<file path="src/rtl/uart_frame_counter_if.sv">
// uart_frame_counter_if: per-channel control/status bundle for uart_frame_counter.
// Channel c occupies bit [c], or [c*W +: W] for multi-bit fields.
interface uart_frame_counter_if #(
  parameter int CHANNELS = 2,
  parameter int DATA_MAX = 9
);
  localparam int CNT_W = $clog2(DATA_MAX + 4);

  logic [CHANNELS-1:0]       start;
  logic [CHANNELS-1:0]       abort;
  logic [CHANNELS-1:0]       tick;
  logic [CHANNELS*4-1:0]     data_bits;
  logic [CHANNELS-1:0]       parity_en;
  logic [CHANNELS-1:0]       two_stop;
  logic [CHANNELS-1:0]       busy;
  logic [CHANNELS-1:0]       done;
  logic [CHANNELS-1:0]       last_bit;
  logic [CHANNELS*CNT_W-1:0] bit_idx;
  logic [CHANNELS*2-1:0]     phase;

  // Channel side: drives frame control, observes frame position.
  modport master (
    output start, abort, tick, data_bits, parity_en, two_stop,
    input  busy, done, last_bit, bit_idx, phase
  );

  // Counter side.
  modport slave (
    input  start, abort, tick, data_bits, parity_en, two_stop,
    output busy, done, last_bit, bit_idx, phase
  );
endinterface

</file>
<file path="src/rtl/uart_frame_counter.sv">
// uart_frame_counter: per-channel UART frame bit-position counter.
// Each channel runs an independent IDLE/RUN FSM that latches the frame
// format on start and advances one bit per tick until the last stop bit.
// Optional feature macro: UART_FRAME_CNT_PARITY_EN (parity bit support).
module uart_frame_counter #(
  parameter int CHANNELS = 2,
  parameter int DATA_MAX = 9
) (
  input  logic              clock,
  input  logic              reset_n,
  uart_frame_counter_if.slave fc
);
  localparam int CNT_W = $clog2(DATA_MAX + 4);

  typedef enum logic {IDLE, RUN} state_t;

  state_t              state_q  [CHANNELS];
  state_t              state_d  [CHANNELS];
  logic [CNT_W-1:0]    cnt_q    [CHANNELS];
  logic [CNT_W-1:0]    cnt_d    [CHANNELS];
  logic [3:0]          dbits_q  [CHANNELS];
  logic [3:0]          dbits_d  [CHANNELS];
  logic [CNT_W-1:0]    last_idx [CHANNELS];
  logic [CHANNELS-1:0] stop2_q, stop2_d;
  logic [CHANNELS-1:0] done_q, done_d;
  logic [CHANNELS-1:0] par_eff;
`ifdef UART_FRAME_CNT_PARITY_EN
  logic [CHANNELS-1:0] parity_q, parity_d;
`endif

  logic [CHANNELS-1:0]       busy_w;
  logic [CHANNELS-1:0]       last_w;
  logic [CHANNELS*CNT_W-1:0] idx_w;
  logic [CHANNELS*2-1:0]     ph_w;

  // 0 data bits means 1; anything above DATA_MAX saturates.
  function automatic logic [3:0] clamp_bits(input logic [3:0] raw);
    if (raw == 4'd0) return 4'd1;
    if (int'(raw) > DATA_MAX) return 4'(DATA_MAX);
    return raw;
  endfunction

`ifdef UART_FRAME_CNT_PARITY_EN
  assign par_eff = parity_q;
`else
  assign par_eff = '0;
`endif

  // State, count, done and latched format registers.
  always_ff @(posedge clock or negedge reset_n) begin
    if (!reset_n) begin
      for (int unsigned c = 0; c < CHANNELS; c++) begin
        state_q[c] <= IDLE;
        cnt_q[c]   <= '0;
        dbits_q[c] <= 4'd1;
      end
      stop2_q  <= '0;
      done_q   <= '0;
`ifdef UART_FRAME_CNT_PARITY_EN
      parity_q <= '0;
`endif
    end else begin
      state_q  <= state_d;
      cnt_q    <= cnt_d;
      dbits_q  <= dbits_d;
      stop2_q  <= stop2_d;
      done_q   <= done_d;
`ifdef UART_FRAME_CNT_PARITY_EN
      parity_q <= parity_d;
`endif
    end
  end

  // Index of the final stop bit (L-1) from the latched format.
  always_comb begin
    for (int unsigned c = 0; c < CHANNELS; c++) begin
      last_idx[c] = CNT_W'(dbits_q[c]) + CNT_W'(par_eff[c])
                  + (stop2_q[c] ? CNT_W'(2) : CNT_W'(1));
    end
  end

  // Next state: abort beats start beats tick; done is a single-cycle pulse.
  always_comb begin
    state_d  = state_q;
    cnt_d    = cnt_q;
    dbits_d  = dbits_q;
    stop2_d  = stop2_q;
    done_d   = '0;
`ifdef UART_FRAME_CNT_PARITY_EN
    parity_d = parity_q;
`endif
    for (int unsigned c = 0; c < CHANNELS; c++) begin
      if (fc.abort[c]) begin
        state_d[c] = IDLE;
        cnt_d[c]   = '0;
      end else if (fc.start[c]) begin
        state_d[c] = RUN;
        cnt_d[c]   = '0;
        dbits_d[c] = clamp_bits(fc.data_bits[c*4 +: 4]);
        stop2_d[c] = fc.two_stop[c];
`ifdef UART_FRAME_CNT_PARITY_EN
        parity_d[c] = fc.parity_en[c];
`endif
      end else if (fc.tick[c] && (state_q[c] == RUN)) begin
        if (cnt_q[c] == last_idx[c]) begin
          state_d[c] = IDLE;
          cnt_d[c]   = '0;
          done_d[c]  = 1'b1;
        end else begin
          cnt_d[c] = cnt_q[c] + CNT_W'(1);
        end
      end
    end
  end

  // Outputs: position and phase decoded from count and latched format.
  always_comb begin
    busy_w = '0;
    last_w = '0;
    idx_w  = '0;
    ph_w   = '0;
    for (int unsigned c = 0; c < CHANNELS; c++) begin
      busy_w[c]                 = (state_q[c] == RUN);
      last_w[c]                 = (state_q[c] == RUN) && (cnt_q[c] == last_idx[c]);
      idx_w[c*CNT_W +: CNT_W]   = cnt_q[c];
      if (cnt_q[c] == '0)
        ph_w[c*2 +: 2] = 2'd0;
      else if (cnt_q[c] <= CNT_W'(dbits_q[c]))
        ph_w[c*2 +: 2] = 2'd1;
      else if (par_eff[c] && (cnt_q[c] == CNT_W'(dbits_q[c]) + CNT_W'(1)))
        ph_w[c*2 +: 2] = 2'd2;
      else
        ph_w[c*2 +: 2] = 2'd3;
    end
  end

  assign fc.busy     = busy_w;
  assign fc.done     = done_q;
  assign fc.last_bit = last_w;
  assign fc.bit_idx  = idx_w;
  assign fc.phase    = ph_w;

endmodule

</file>
<file path="src/flat_wrapper.sv">
// flat-port wrapper written by rule: the top's interface ports become plain ports
module uart_frame_counter_flat 
#(
  parameter int CHANNELS = 2,
  parameter int DATA_MAX = 9
)
  (clock, reset_n, fc_start, fc_abort, fc_tick, fc_data_bits, fc_parity_en, fc_two_stop, fc_busy, fc_done, fc_last_bit, fc_bit_idx, fc_phase);
  uart_frame_counter_if #(.CHANNELS(CHANNELS), .DATA_MAX(DATA_MAX)) fc_i ();
  input  logic clock;
  input  logic reset_n;
  input wire logic [$bits(fc_i.start)-1:0] fc_start;
  input wire logic [$bits(fc_i.abort)-1:0] fc_abort;
  input wire logic [$bits(fc_i.tick)-1:0] fc_tick;
  input wire logic [$bits(fc_i.data_bits)-1:0] fc_data_bits;
  input wire logic [$bits(fc_i.parity_en)-1:0] fc_parity_en;
  input wire logic [$bits(fc_i.two_stop)-1:0] fc_two_stop;
  output wire logic [$bits(fc_i.busy)-1:0] fc_busy;
  output wire logic [$bits(fc_i.done)-1:0] fc_done;
  output wire logic [$bits(fc_i.last_bit)-1:0] fc_last_bit;
  output wire logic [$bits(fc_i.bit_idx)-1:0] fc_bit_idx;
  output wire logic [$bits(fc_i.phase)-1:0] fc_phase;
  assign fc_i.start = fc_start;
  assign fc_i.abort = fc_abort;
  assign fc_i.tick = fc_tick;
  assign fc_i.data_bits = fc_data_bits;
  assign fc_i.parity_en = fc_parity_en;
  assign fc_i.two_stop = fc_two_stop;
  assign fc_busy = fc_i.busy;
  assign fc_done = fc_i.done;
  assign fc_last_bit = fc_i.last_bit;
  assign fc_bit_idx = fc_i.bit_idx;
  assign fc_phase = fc_i.phase;
  uart_frame_counter #(.CHANNELS(CHANNELS), .DATA_MAX(DATA_MAX)) u_core (.clock(clock), .reset_n(reset_n), .fc(fc_i));
endmodule
</file>
<file path="config.mk">
export PLATFORM = asap7
export DESIGN_NAME = uart_frame_counter_flat
export DESIGN_NICKNAME = d
export VERILOG_FILES = /design/src/rtl/uart_frame_counter_if.sv /design/src/rtl/uart_frame_counter.sv /design/src/flat_wrapper.sv
export SDC_FILE = /design/constraint.sdc
export NUM_CORES = 1
export LEC_CHECK = 0
export BUFFER_PORTS_ARGS = -buffer_cell BUFx2_ASAP7_75t_R
export CAP_MARGIN = 20
export CORE_ASPECT_RATIO = 1.2
export CORE_MARGIN = 1.2
export CORE_UTILIZATION = 45
export CORNER = BC
export DETAILED_ROUTE_END_ITERATION = 16
export PLACE_DENSITY = 0.74
export SETUP_SLACK_MARGIN = 15.0
export SYNTH_ARGS = -nofsm -noshare
export SYNTH_HDL_FRONTEND = slang
export SYNTH_SLANG_ARGS = --single-unit
</file>
<file path="constraint.sdc">
# times in ps, capacitances in fF
create_clock -name clock -period 220 [get_ports clock]
set_input_delay 55 -clock clock [delete_from_list [all_inputs] [get_ports clock]]
set_output_delay 55 -clock clock [all_outputs]
set_load 1 [all_outputs]
</file>
==> qor_table.md, run 1 <==
| Result | Value |
|:---|:---|
| Most area-hungry cell type in the Yosys netlist | DFFASRHQNx1_ASAP7_75t_R |
| F_max | 3920 MHz |
| Die area | 89.0 sq um |
| Cell types occupying the most area after synthesis | DFFASRHQNx1_ASAP7_75t_R (38%), INVx1_ASAP7_75t_R (5.3%), XNOR2x2_ASAP7_75t_R (5.1%) |
| Peak fanout along the critical path | 3 |
| Clock latency reported for the late side of the worst-skew pair | 36 ps |
| Count of final hold-check violations | 0 |
| Clock tree from TritonCTS | done |
| DR pass1 iterations | 2 |
| Tightest Hold Check Type | in2async |
| Number of buffers added on ports | 35 |
| Nets | 273 |
| Cell area after technology mapping | 22.2 sq um |
| Total global-route track usage | 0.0607 |
| Global-route congestion overflow total | 0 |
| Setup violations, final | 4 |
| Cell at the root of the clock tree | BUFx2_ASAP7_75t_R |
| Violated checks | negative setup slack |
| Remaining DRCs | 0 |
| HPWL reported at the end of detailed placement | 342 um |
| Most common library cell in the layout ignoring fill and taps | BUFx3_ASAP7_75t_R |
| Global-route wire length before repair | 703 um |
| Fraction of final layout cells with drive strength greater than 1 | 0.429 |
| Part of the cycle the worst path needs | 1.16 |
| Endpoint type of the worst setup path | primary output |
| Power per Cell Area | 10800 mW/mm^2 |
| Final period demand of the worst path | 255 ps |
| Vias in the first global route | 1704 |
| Tightest slew margin relative to the limit | 0.769 |
| Maximum resistive drop on vdd | 2.68 mV |
| Initial DRC Count | 38 |
| Clock tree skew after final layout | 3.31 ps |
| Setup Total Neg Slack | -128 ps |
| Antenna violation net count after detailed routing | 0 |
| Number of sinks on the clock net | 22 |
| Smallest hold slack | 25.4 ps |
| Initial standard-cell utilization of the core | 0.478 |
| Floorplan die height | 10.1 um |
| Category of the most critical setup path | reg2out |
| H-tree levels | 1 |
| Worst Max-Slew Pin Slew | 73.9 ps |
| Count of boundary I/O pins | 38 |
| Worst Setup Slack, final | -35.1 ps |
| Area inside the core boundary | 46.5 sq um |
| Mean cell area of the mapped netlist | 0.137 sq um |
| Number of clock buffers inserted by TritonCTS | 3 |
| Gate Count Post-Synth | 162 |
| Unique masters post-synth | 30 |
| Most used cells in the layout excluding fill and tap cells | BUFx3_ASAP7_75t_R (39), BUFx2_ASAP7_75t_R (31), INVx1_ASAP7_75t_R (25), DFFASRHQNx1_ASAP7_75t_R (22), TIEHIx1_ASAP7_75t_R (22) |
| Run status | finished, violations left |
| DR vias/cell | 5.82 |
| Width of the die | 8.81 um |
| Post-layout instance area | 30.4 sq um |
| Weighted congestion reported at the end of routability-driven placement | 0.491 |
| WL final | 432 um |
| Fraction of synthesized cell area taken by the top area cell type | 0.375 |
| Setup repair after global routing missed its margin | true |
| Pin count of the biggest net entering global routing | 23 |
| DR WL/cell | 1.41 um |
| Register clock-pin slew on the reported worst setup and hold paths | 28 ps |
| # hold bufs at CTS | 0 |
| Number of buffers on the longest clock path | 2 |
| FP Rows | 27 |
| Flip-flop and latch count after synthesis | 22 |
| Synthesis-to-layout area growth | 36.6% |
| Worst endpoint data arrival time | 200 ps |
| Final antenna diode count | 0 |
| Warning count from the yosys run | 1 |
| Sort of element at the start of the critical path | register |
| Max-slew violation count | 0 |
| Leakage power figure | 17.8 nW |
| Placement Cell Area | 28.3 sq um |
| Sequential share of the synthesized area | 0.375 |
| Via total after detailed routing | 1780 |
| Max Cap Viol | 0 |
| CP required | 165 ps |
[routing by layer]
layer | wire length (um) | up-vias | global-route usage
M6 | 0 | 0 | 0
M7 | 0 | - | 0
M4 | 45 | 22 | 0.0208
M2 | 145 | 945 | 0.124
M3 | 221 | 111 | 0.127
M1 | - | 702 | -
M5 | 19 | 0 | 0.0227
[final timing paths]
path                                           start              endpoint  slack [ps]  cells after the start
worst min-delay path                         reset_n  u_core.fc.bit_idx[5]          25                      1
worst max register to register     u_core.stop2_q[1]  u_core.fc.bit_idx[5]          16                      7
worst max-delay path            u_core.fc.bit_idx[4]           fc_phase[3]         -35                      6
worst min register to register     u_core.dbits_q[2]     u_core.dbits_q[2]          48                      1
max in group asynchronous                    reset_n     u_core.dbits_q[4]         157                      1
min in group clock                       fc_abort[0]     u_core.fc.busy[0]          27                      2
[timing repair]
action,CTS,global route
setup buffers,13,5
pin swaps,18,2
endpoints found under the setup margin,6,7
gates resized for setup,6,2
[cell families after synthesis]
kind of cell             after synthesis  synth area share
AND/OR/NAND/NOR                       54             0.235
flip-flops                            22             0.375
adder cells (fa/ha/maj)                4            0.0236
buffers and inverters                 30            0.0663
AO/OA/AOI/OAI                         36             0.186
XOR/XNOR                              15             0.112
other                                  1           0.00197
[final cells by class]
class	count	area (sq um)
fill	287	16.1
multi-input combinational	109	12.4
sequential	22	8.34
timing repair buffer	68	5.60
tap	54	1.57
inverter	27	1.21
tie	22	0.962
clock buffer	3	0.219
clock inverter	1	0.0729
[flip-flops by register name, summed over array words and instances, names as in the netlist]
register           count
u_core.stop2_q         2
u_core.fc.done         2
u_core.fc.busy         2
u_core.fc.bit_idx      8
u_core.dbits_q         8
[cell usage after synthesis]
master	count
OR4x1_ASAP7_75t_R	3
DFFASRHQNx1_ASAP7_75t_R	22
AND2x2_ASAP7_75t_R	4
OA21x2_ASAP7_75t_R	8
XNOR2x1_ASAP7_75t_R	6
MAJx2_ASAP7_75t_R	4
AOI21x1_ASAP7_75t_R	1
AO211x2_ASAP7_75t_R	1
AO21x1_ASAP7_75t_R	8
OA211x2_ASAP7_75t_R	4
AND3x1_ASAP7_75t_R	6
NOR2x1_ASAP7_75t_R	8
AO32x1_ASAP7_75t_R	1
AO221x1_ASAP7_75t_R	2
OR3x1_ASAP7_75t_R	11
OR2x2_ASAP7_75t_R	1
INVx1_ASAP7_75t_R	27
OR3x2_ASAP7_75t_R	1
AOI211x1_ASAP7_75t_R	2
OAI21x1_ASAP7_75t_R	8
NOR3x1_ASAP7_75t_R	4
XOR2x2_ASAP7_75t_R	2
TIEHIx1_ASAP7_75t_R	1
AO21x2_ASAP7_75t_R	1
BUFx2_ASAP7_75t_R	2
AND4x1_ASAP7_75t_R	6
XNOR2x2_ASAP7_75t_R	7
NAND2x1_ASAP7_75t_R	8
BUFx6f_ASAP7_75t_R	1
AND5x1_ASAP7_75t_R	2
[through the flow]
step                      total power, mW  std cells  setup WS [ps]   util
after global placement              0.246        284           4.25  0.610
final                               0.327        306          -35.1  0.653
after global routing                0.340        306          -42.2  0.653
after floorplan                     0.215        183           12.7      -
after CTS                           0.326        301          -36.6  0.643
after detailed placement            0.247        284           3.02  0.610
[critical path: stages (launching register included)]
cell and delay, ps:
DFFASRHQNx1_ASAP7_75t_R 55, INVx1_ASAP7_75t_R 11, OA211x2_ASAP7_75t_R 28, AO21x1_ASAP7_75t_R 17, MAJx2_ASAP7_75t_R 20, MAJx2_ASAP7_75t_R 19, BUFx3_ASAP7_75t_R 13
[report_power, final]
| group | internal (mW) | leakage (nW) | total [mW] | switching [mW] |
|---|---|---|---|---|
| sequential | 0.116 | 2.39 | 0.131 | 0.0156 |
| clock | 0.0213 | 0.179 | 0.0700 | 0.0487 |
| combinational | 0.0687 | 15.3 | 0.126 | 0.0573 |
(Power assumes the default switching activity.)
==> run 2: changes to the inputs <==
BUFFER_PORTS_ARGS = default   (was -buffer_cell BUFx2_ASAP7_75t_R)
DONT_BUFFER_PORTS = 1   (was default)
PLACE_DENSITY = 0.67   (was 0.74)
==> qor_table.md, run 2 (synthesized netlist as in run 1, its figures left out) <==
| Result | Value |
|:---|:---|
| Clock tree from TritonCTS | done |
| Vias in the first global route | 1573 |
| Peak fanout along the critical path | 6 |
| Antenna violation net count after detailed routing | 0 |
| Number of buffers on the longest clock path | 2 |
| Worst endpoint data arrival time | 189 ps |
| Synthesis-to-layout area growth | 21.2% |
| Worst Max-Slew Pin Slew | 71.5 ps |
| FP Rows | 27 |
| Initial standard-cell utilization of the core | 0.478 |
| DR pass1 iterations | 2 |
| Wl on M2 | 147 um |
| Tightest slew margin relative to the limit | 0.777 |
| DR WL/cell | 1.60 um |
| Count of final hold-check violations | 0 |
| Number of clock buffers inserted by TritonCTS | 3 |
| Max Cap Viol | 0 |
| M3 routed WL | 206 um |
| H-tree levels | 1 |
| Part of the cycle the worst path needs | 1.11 |
| Pin count of the biggest net entering global routing | 23 |
| Register clock-pin slew on the reported worst setup and hold paths | 30 ps |
| Global-route congestion overflow total | 0 |
| Area inside the core boundary | 46.5 sq um |
| Number of sinks on the clock net | 22 |
| Maximum resistive drop on vdd | 2.42 mV |
| Fraction of final layout cells with drive strength greater than 1 | 0.311 |
| Number of buffers added on ports | 0 |
| Power consumption | 0.309 mW |
| Uppermost routed layer | M5 |
| Tightest Hold Check Type | in2reg |
| Nets | 230 |
| Clock latency reported for the late side of the worst-skew pair | 36 ps |
| F_max | 4090 MHz |
| Violated checks | negative setup slack |
| Leakage power figure | 14.4 nW |
| Setup repair after global routing missed its margin | true |
| CP required | 165 ps |
| Width of the die | 8.81 um |
| Cell at the root of the clock tree | BUFx2_ASAP7_75t_R |
| Die area | 89.0 sq um |
| Floorplan die height | 10.1 um |
| Setup violations, final | 4 |
| Max-slew violation count | 0 |
| Count of boundary I/O pins | 38 |
| Final antenna diode count | 0 |
| DR vias/cell | 6.20 |
| Pre-CTS setup slack | 14.1 ps |
| Category of the most critical setup path | reg2out |
| Worst Setup Slack, final | -24.3 ps |
| Initial DRC Count | 25 |
| M4 Routed Length | 43 um |
| Remaining DRCs | 0 |
| Global-route wire length before repair | 693 um |
| HPWL reported at the end of detailed placement | 334 um |
| Sort of element at the start of the critical path | register |
| Clock tree skew after final layout | 2.50 ps |
| Endpoint type of the worst setup path | primary output |
| WL final | 421 um |
| Most used cells in the layout excluding fill and tap cells | INVx1_ASAP7_75t_R (25), BUFx3_ASAP7_75t_R (24), DFFASRHQNx1_ASAP7_75t_R (22), TIEHIx1_ASAP7_75t_R (22), OR3x1_ASAP7_75t_R (11) |
| Weighted congestion reported at the end of routability-driven placement | 0.478 |
| Run status | finished, violations left |
| Total global-route track usage | 0.0606 |
| Smallest hold slack | 9.64 ps |
| Final period demand of the worst path | 244 ps |
| Power per Cell Area | 11500 mW/mm^2 |
| Most common library cell in the layout ignoring fill and taps | INVx1_ASAP7_75t_R |
| Via total after detailed routing | 1631 |
## run 2: repair_timing
| item | in CTS | in global routing |
|---|---|---|
| endpoints found under the hold margin | 22 | 0 |
| gates resized for setup | 1 | 0 |
| hold buffers | 1 | 0 |
| pin swaps | 10 | 0 |
| endpoints found under the setup margin | 4 | 5 |
| setup buffers | 15 | 1 |
## run 2: worst max-delay path: stages (launching register included)
cell	delay, ps
DFFASRHQNx1_ASAP7_75t_R	63
AO21x1_ASAP7_75t_R	25
XNOR2x1_ASAP7_75t_R	16
OR4x1_ASAP7_75t_R	37
NOR2x1_ASAP7_75t_R	12
## run 2: metrics by stage
step	TNS, ps	area (sq um)	cells	utilization
6_report	-88.3	26.9	263	0.580
2_1_floorplan	0	23.2	183	-
3_5_place_dp	0	25.2	242	0.541
4_1_cts	-88.1	26.8	262	0.578
5_1_grt	-112	26.9	263	0.580
3_3_place_gp	0	25.2	242	0.541
## run 2: per-layer routing
metal	global-route usage	up-vias
M5	0.0203	0
M1	-	616
M4	0.0212	23
M7	0	-
M2	0.125	894
M3	0.127	98
M6	0	0
## run 2: power breakdown
| group | switching (mW) | total [mW] | leakage [nW] | internal (mW) |
|---|---|---|---|---|
| logic | 0.0489 | 0.107 | 11.8 | 0.0580 |
| registers | 0.0164 | 0.132 | 2.39 | 0.116 |
| clock network | 0.0490 | 0.0703 | 0.179 | 0.0213 |
## run 2: worst paths after layout
path / end / slack (ps) / cells after the start / from
max: fc_last_bit[1] / -24 / 4 / u_core.dbits_q[1]
min: u_core.fc.busy[0] / 10 / 1 / fc_abort[0]
max reg2reg: u_core.fc.done[1] / 25 / 5 / u_core.dbits_q[1]
min reg2reg: u_core.dbits_q[6] / 49 / 1 / u_core.dbits_q[6]
max in group asynchronous: u_core.dbits_q[4] / 158 / 1 / reset_n
min in group asynchronous: u_core.fc.bit_idx[4] / 23 / 1 / reset_n
## run 2: area by class of cell
cell class / instances / area [sq um]
Sequential cell: 22 / 8.34
Tie cell: 22 / 0.962
Inverter: 27 / 1.21
Timing Repair Buffer: 25 / 2.17
Tap cell: 54 / 1.57
Clock buffer: 3 / 0.219
Fill cell: 251 / 19.5
Clock inverter: 1 / 0.0729
Multi-Input combinational cell: 109 / 12.4
==> run 3: changes to the inputs <==
BUFFER_PORTS_ARGS = -buffer_cell BUFx2_ASAP7_75t_R   (was default)
CORE_UTILIZATION = 59   (was 45)
DONT_BUFFER_PORTS = default   (was 1)
PLACE_DENSITY = 0.91   (was 0.67)
clock period = 290 ps   (was 220 ps; I/O delays follow)
==> qor_table.md, run 3 (synthesized netlist as in run 1, its figures left out) <==
| Result | Value |
|:---|:---|
| Vias in the first global route | 1629 |
| F_max | 3670 MHz |
| Floorplan die height | 9.12 um |
| Reg2reg start | u_core.dbits_q[2] |
| Setup repair after global routing missed its margin | true |
| Most numerous cell on the critical path | MAJx2_ASAP7_75t_R |
| Tightest Hold Check Type | in2async |
| Part of the cycle the worst path needs | 0.939 |
| Final period demand of the worst path | 272 ps |
| Max-slew violation count | 0 |
| Setup Total Neg Slack | 0 ps |
| Via total after detailed routing | 1745 |
| Maximum resistive drop on vdd | 5.42 mV |
| Wl on M2 | 138 um |
| Initial standard-cell utilization of the core | 0.623 |
| Number of buffers on the longest clock path | 2 |
| Switching component of the power | 0.0891 mW |
| Sort of element at the start of the critical path | register |
| Register clock-pin slew on the reported worst setup and hold paths | 27 ps |
| Antenna violation net count after detailed routing | 0 |
| Switching share of power | 0.351 |
| Leakage power figure | 15.5 nW |
| Count of final hold-check violations | 0 |
| Tightest slew margin relative to the limit | 0.770 |
| Initial DRC Count | 36 |
| Max Cap Viol | 0 |
| Post-layout instance area | 28.6 sq um |
| Power per Cell Area | 8900 mW/mm^2 |
| H-tree levels | 1 |
| Count of buffer and inverter cells on the critical path | 1 |
| Number of buffers added on ports | 35 |
| Peak fanout along the critical path | 6 |
| Setup violations, final | 0 |
| Crit-path leading delay family | flip-flops |
| Remaining DRCs | 0 |
| Endpoint type of the worst setup path | primary output |
| Worst Setup Slack, final | 17.6 ps |
| Category of the most critical setup path | reg2out |
| Nets | 255 |
| Critical Path, Cell by Cell | OA211x2, AO21x1, MAJx2, MAJx2, BUFx2 |
| Setup crit start | u_core.dbits_q[0] |
| Final antenna diode count | 0 |
| Area inside the core boundary | 35.7 sq um |
| Number of sinks on the clock net | 22 |
| Total global-route track usage | 0.0715 |
| Worst Max-Slew Pin Slew | 73.6 ps |
| FP Rows | 24 |
| Global-route congestion overflow total | 0 |
| Global-route wire length before repair | 713 um |
| Pre-CTS setup slack | 42.6 ps |
| Relative contribution of sequential cells to total power | 0.394 |
| Fill count | 177 |
| M3 routed WL | 226 um |
| CP peak stage delay | 57 ps |
| Worst endpoint data arrival time | 200 ps |
| HPWL reported at the end of detailed placement | 350 um |
| Most common library cell in the layout ignoring fill and taps | BUFx2_ASAP7_75t_R |
| DR vias/cell | 6.19 |
| Placement Cell Area | 27.0 sq um |
| Cell at the root of the clock tree | BUFx2_ASAP7_75t_R |
| Count of boundary I/O pins | 38 |
| Post-Route Utilization | 0.800 |
| Logic pwr share | 0.355 |
| Smallest hold slack | 44.1 ps |
| Slowest CP cell | DFFASRHQNx1_ASAP7_75t_R |
| Clock tree from TritonCTS | done |
| Width of the die | 8.00 um |
| # hold bufs at CTS | 0 |
| Fraction of final layout cells with drive strength greater than 1 | 0.385 |
| M4 Routed Length | 51 um |
| Pin count of the biggest net entering global routing | 23 |
| DR pass1 iterations | 2 |
| WL final | 434 um |
| DR WL/cell | 1.54 um |
| Clock tree skew after final layout | 3.12 ps |
| Run status | completed |
| Clock latency reported for the late side of the worst-skew pair | 35 ps |
| Synthesis-to-layout area growth | 28.5% |
| Number of clock buffers inserted by TritonCTS | 3 |
| Proportion of power drawn by the clock network | 0.251 |
| Die area | 73.0 sq um |
| CP required | 218 ps |
| Internal cell power | 0.165 mW |
| Weighted congestion reported at the end of routability-driven placement | 0.486 |
| Most used cells in the layout excluding fill and tap cells | BUFx2_ASAP7_75t_R (37), INVx1_ASAP7_75t_R (25), DFFASRHQNx1_ASAP7_75t_R (22), TIEHIx1_ASAP7_75t_R (22), BUFx3_ASAP7_75t_R (16) |
run 3: cell types whose count changed in the layout (fill, tap and decap cells not counted):
cell,change
BUFx2_ASAP7_75t_R,+33
BUFx3_ASAP7_75t_R,-8
BUFx8_ASAP7_75t_R,+1
INVx3_ASAP7_75t_R,-1
run 3: routing by layer:
metal | part of all wire | GRT usage | vias to the layer above
M7 | 0 | 0 | -
M6 | 0 | 0 | 0
M5 | 0.039 | 0.0220 | 0
M4 | 0.12 | 0.0235 | 22
M3 | 0.52 | 0.156 | 116
M2 | 0.32 | 0.143 | 941
M1 | - | - | 666
run 3: final timing paths:
path	endpoint	slack, ps	cells past startpoint
max	fc_phase[3]	18	5
min	u_core.fc.bit_idx[0]	44	1
max reg2reg	u_core.fc.bit_idx[5]	90	6
min reg2reg	u_core.dbits_q[2]	50	1
max in group asynchronous	u_core.dbits_q[0]	209	1
min in group clock	u_core.fc.busy[0]	45	2
run 3: per-stage QoR:
stage               power [mW]  instances
CTS                      0.246        274
global route             0.264        282
finish                   0.254        282
detailed placement       0.182        265
floorplan                0.163        183
global placement         0.179        265
run 3: timing repair:
item / 4_1_cts / 5_1_grt
pin swaps: 0 / 4
resized for setup: 0 / 4
setup buffers: 5 / 8
endpoints found under the setup margin: 4 / 4
run 3: area by class of cell:
class | instances | area [sq um] | area share
Sequential cell | 22 | 8.34 | 0.292
Inverter | 27 | 1.21 | 0.0424
Timing Repair Buffer | 50 | 3.88 | 0.136
Multi-Input combinational cell | 109 | 12.4 | 0.433
Tap cell | 48 | 1.40 | 0.0490
Clock buffer | 4 | 0.394 | 0.0138
Tie cell | 22 | 0.962 | 0.0337
run 3: power by group through the flow:
stage	Sequential, mW	Combinational [mW]	Clock (mW)
2_1_floorplan	0.102	0.0608	0
3_3_place_gp	0.104	0.0752	0
3_5_place_dp	0.105	0.0770	0
4_1_cts	0.101	0.0804	0.0641
5_1_grt	0.101	0.0942	0.0682
6_report	0.100	0.0903	0.0638
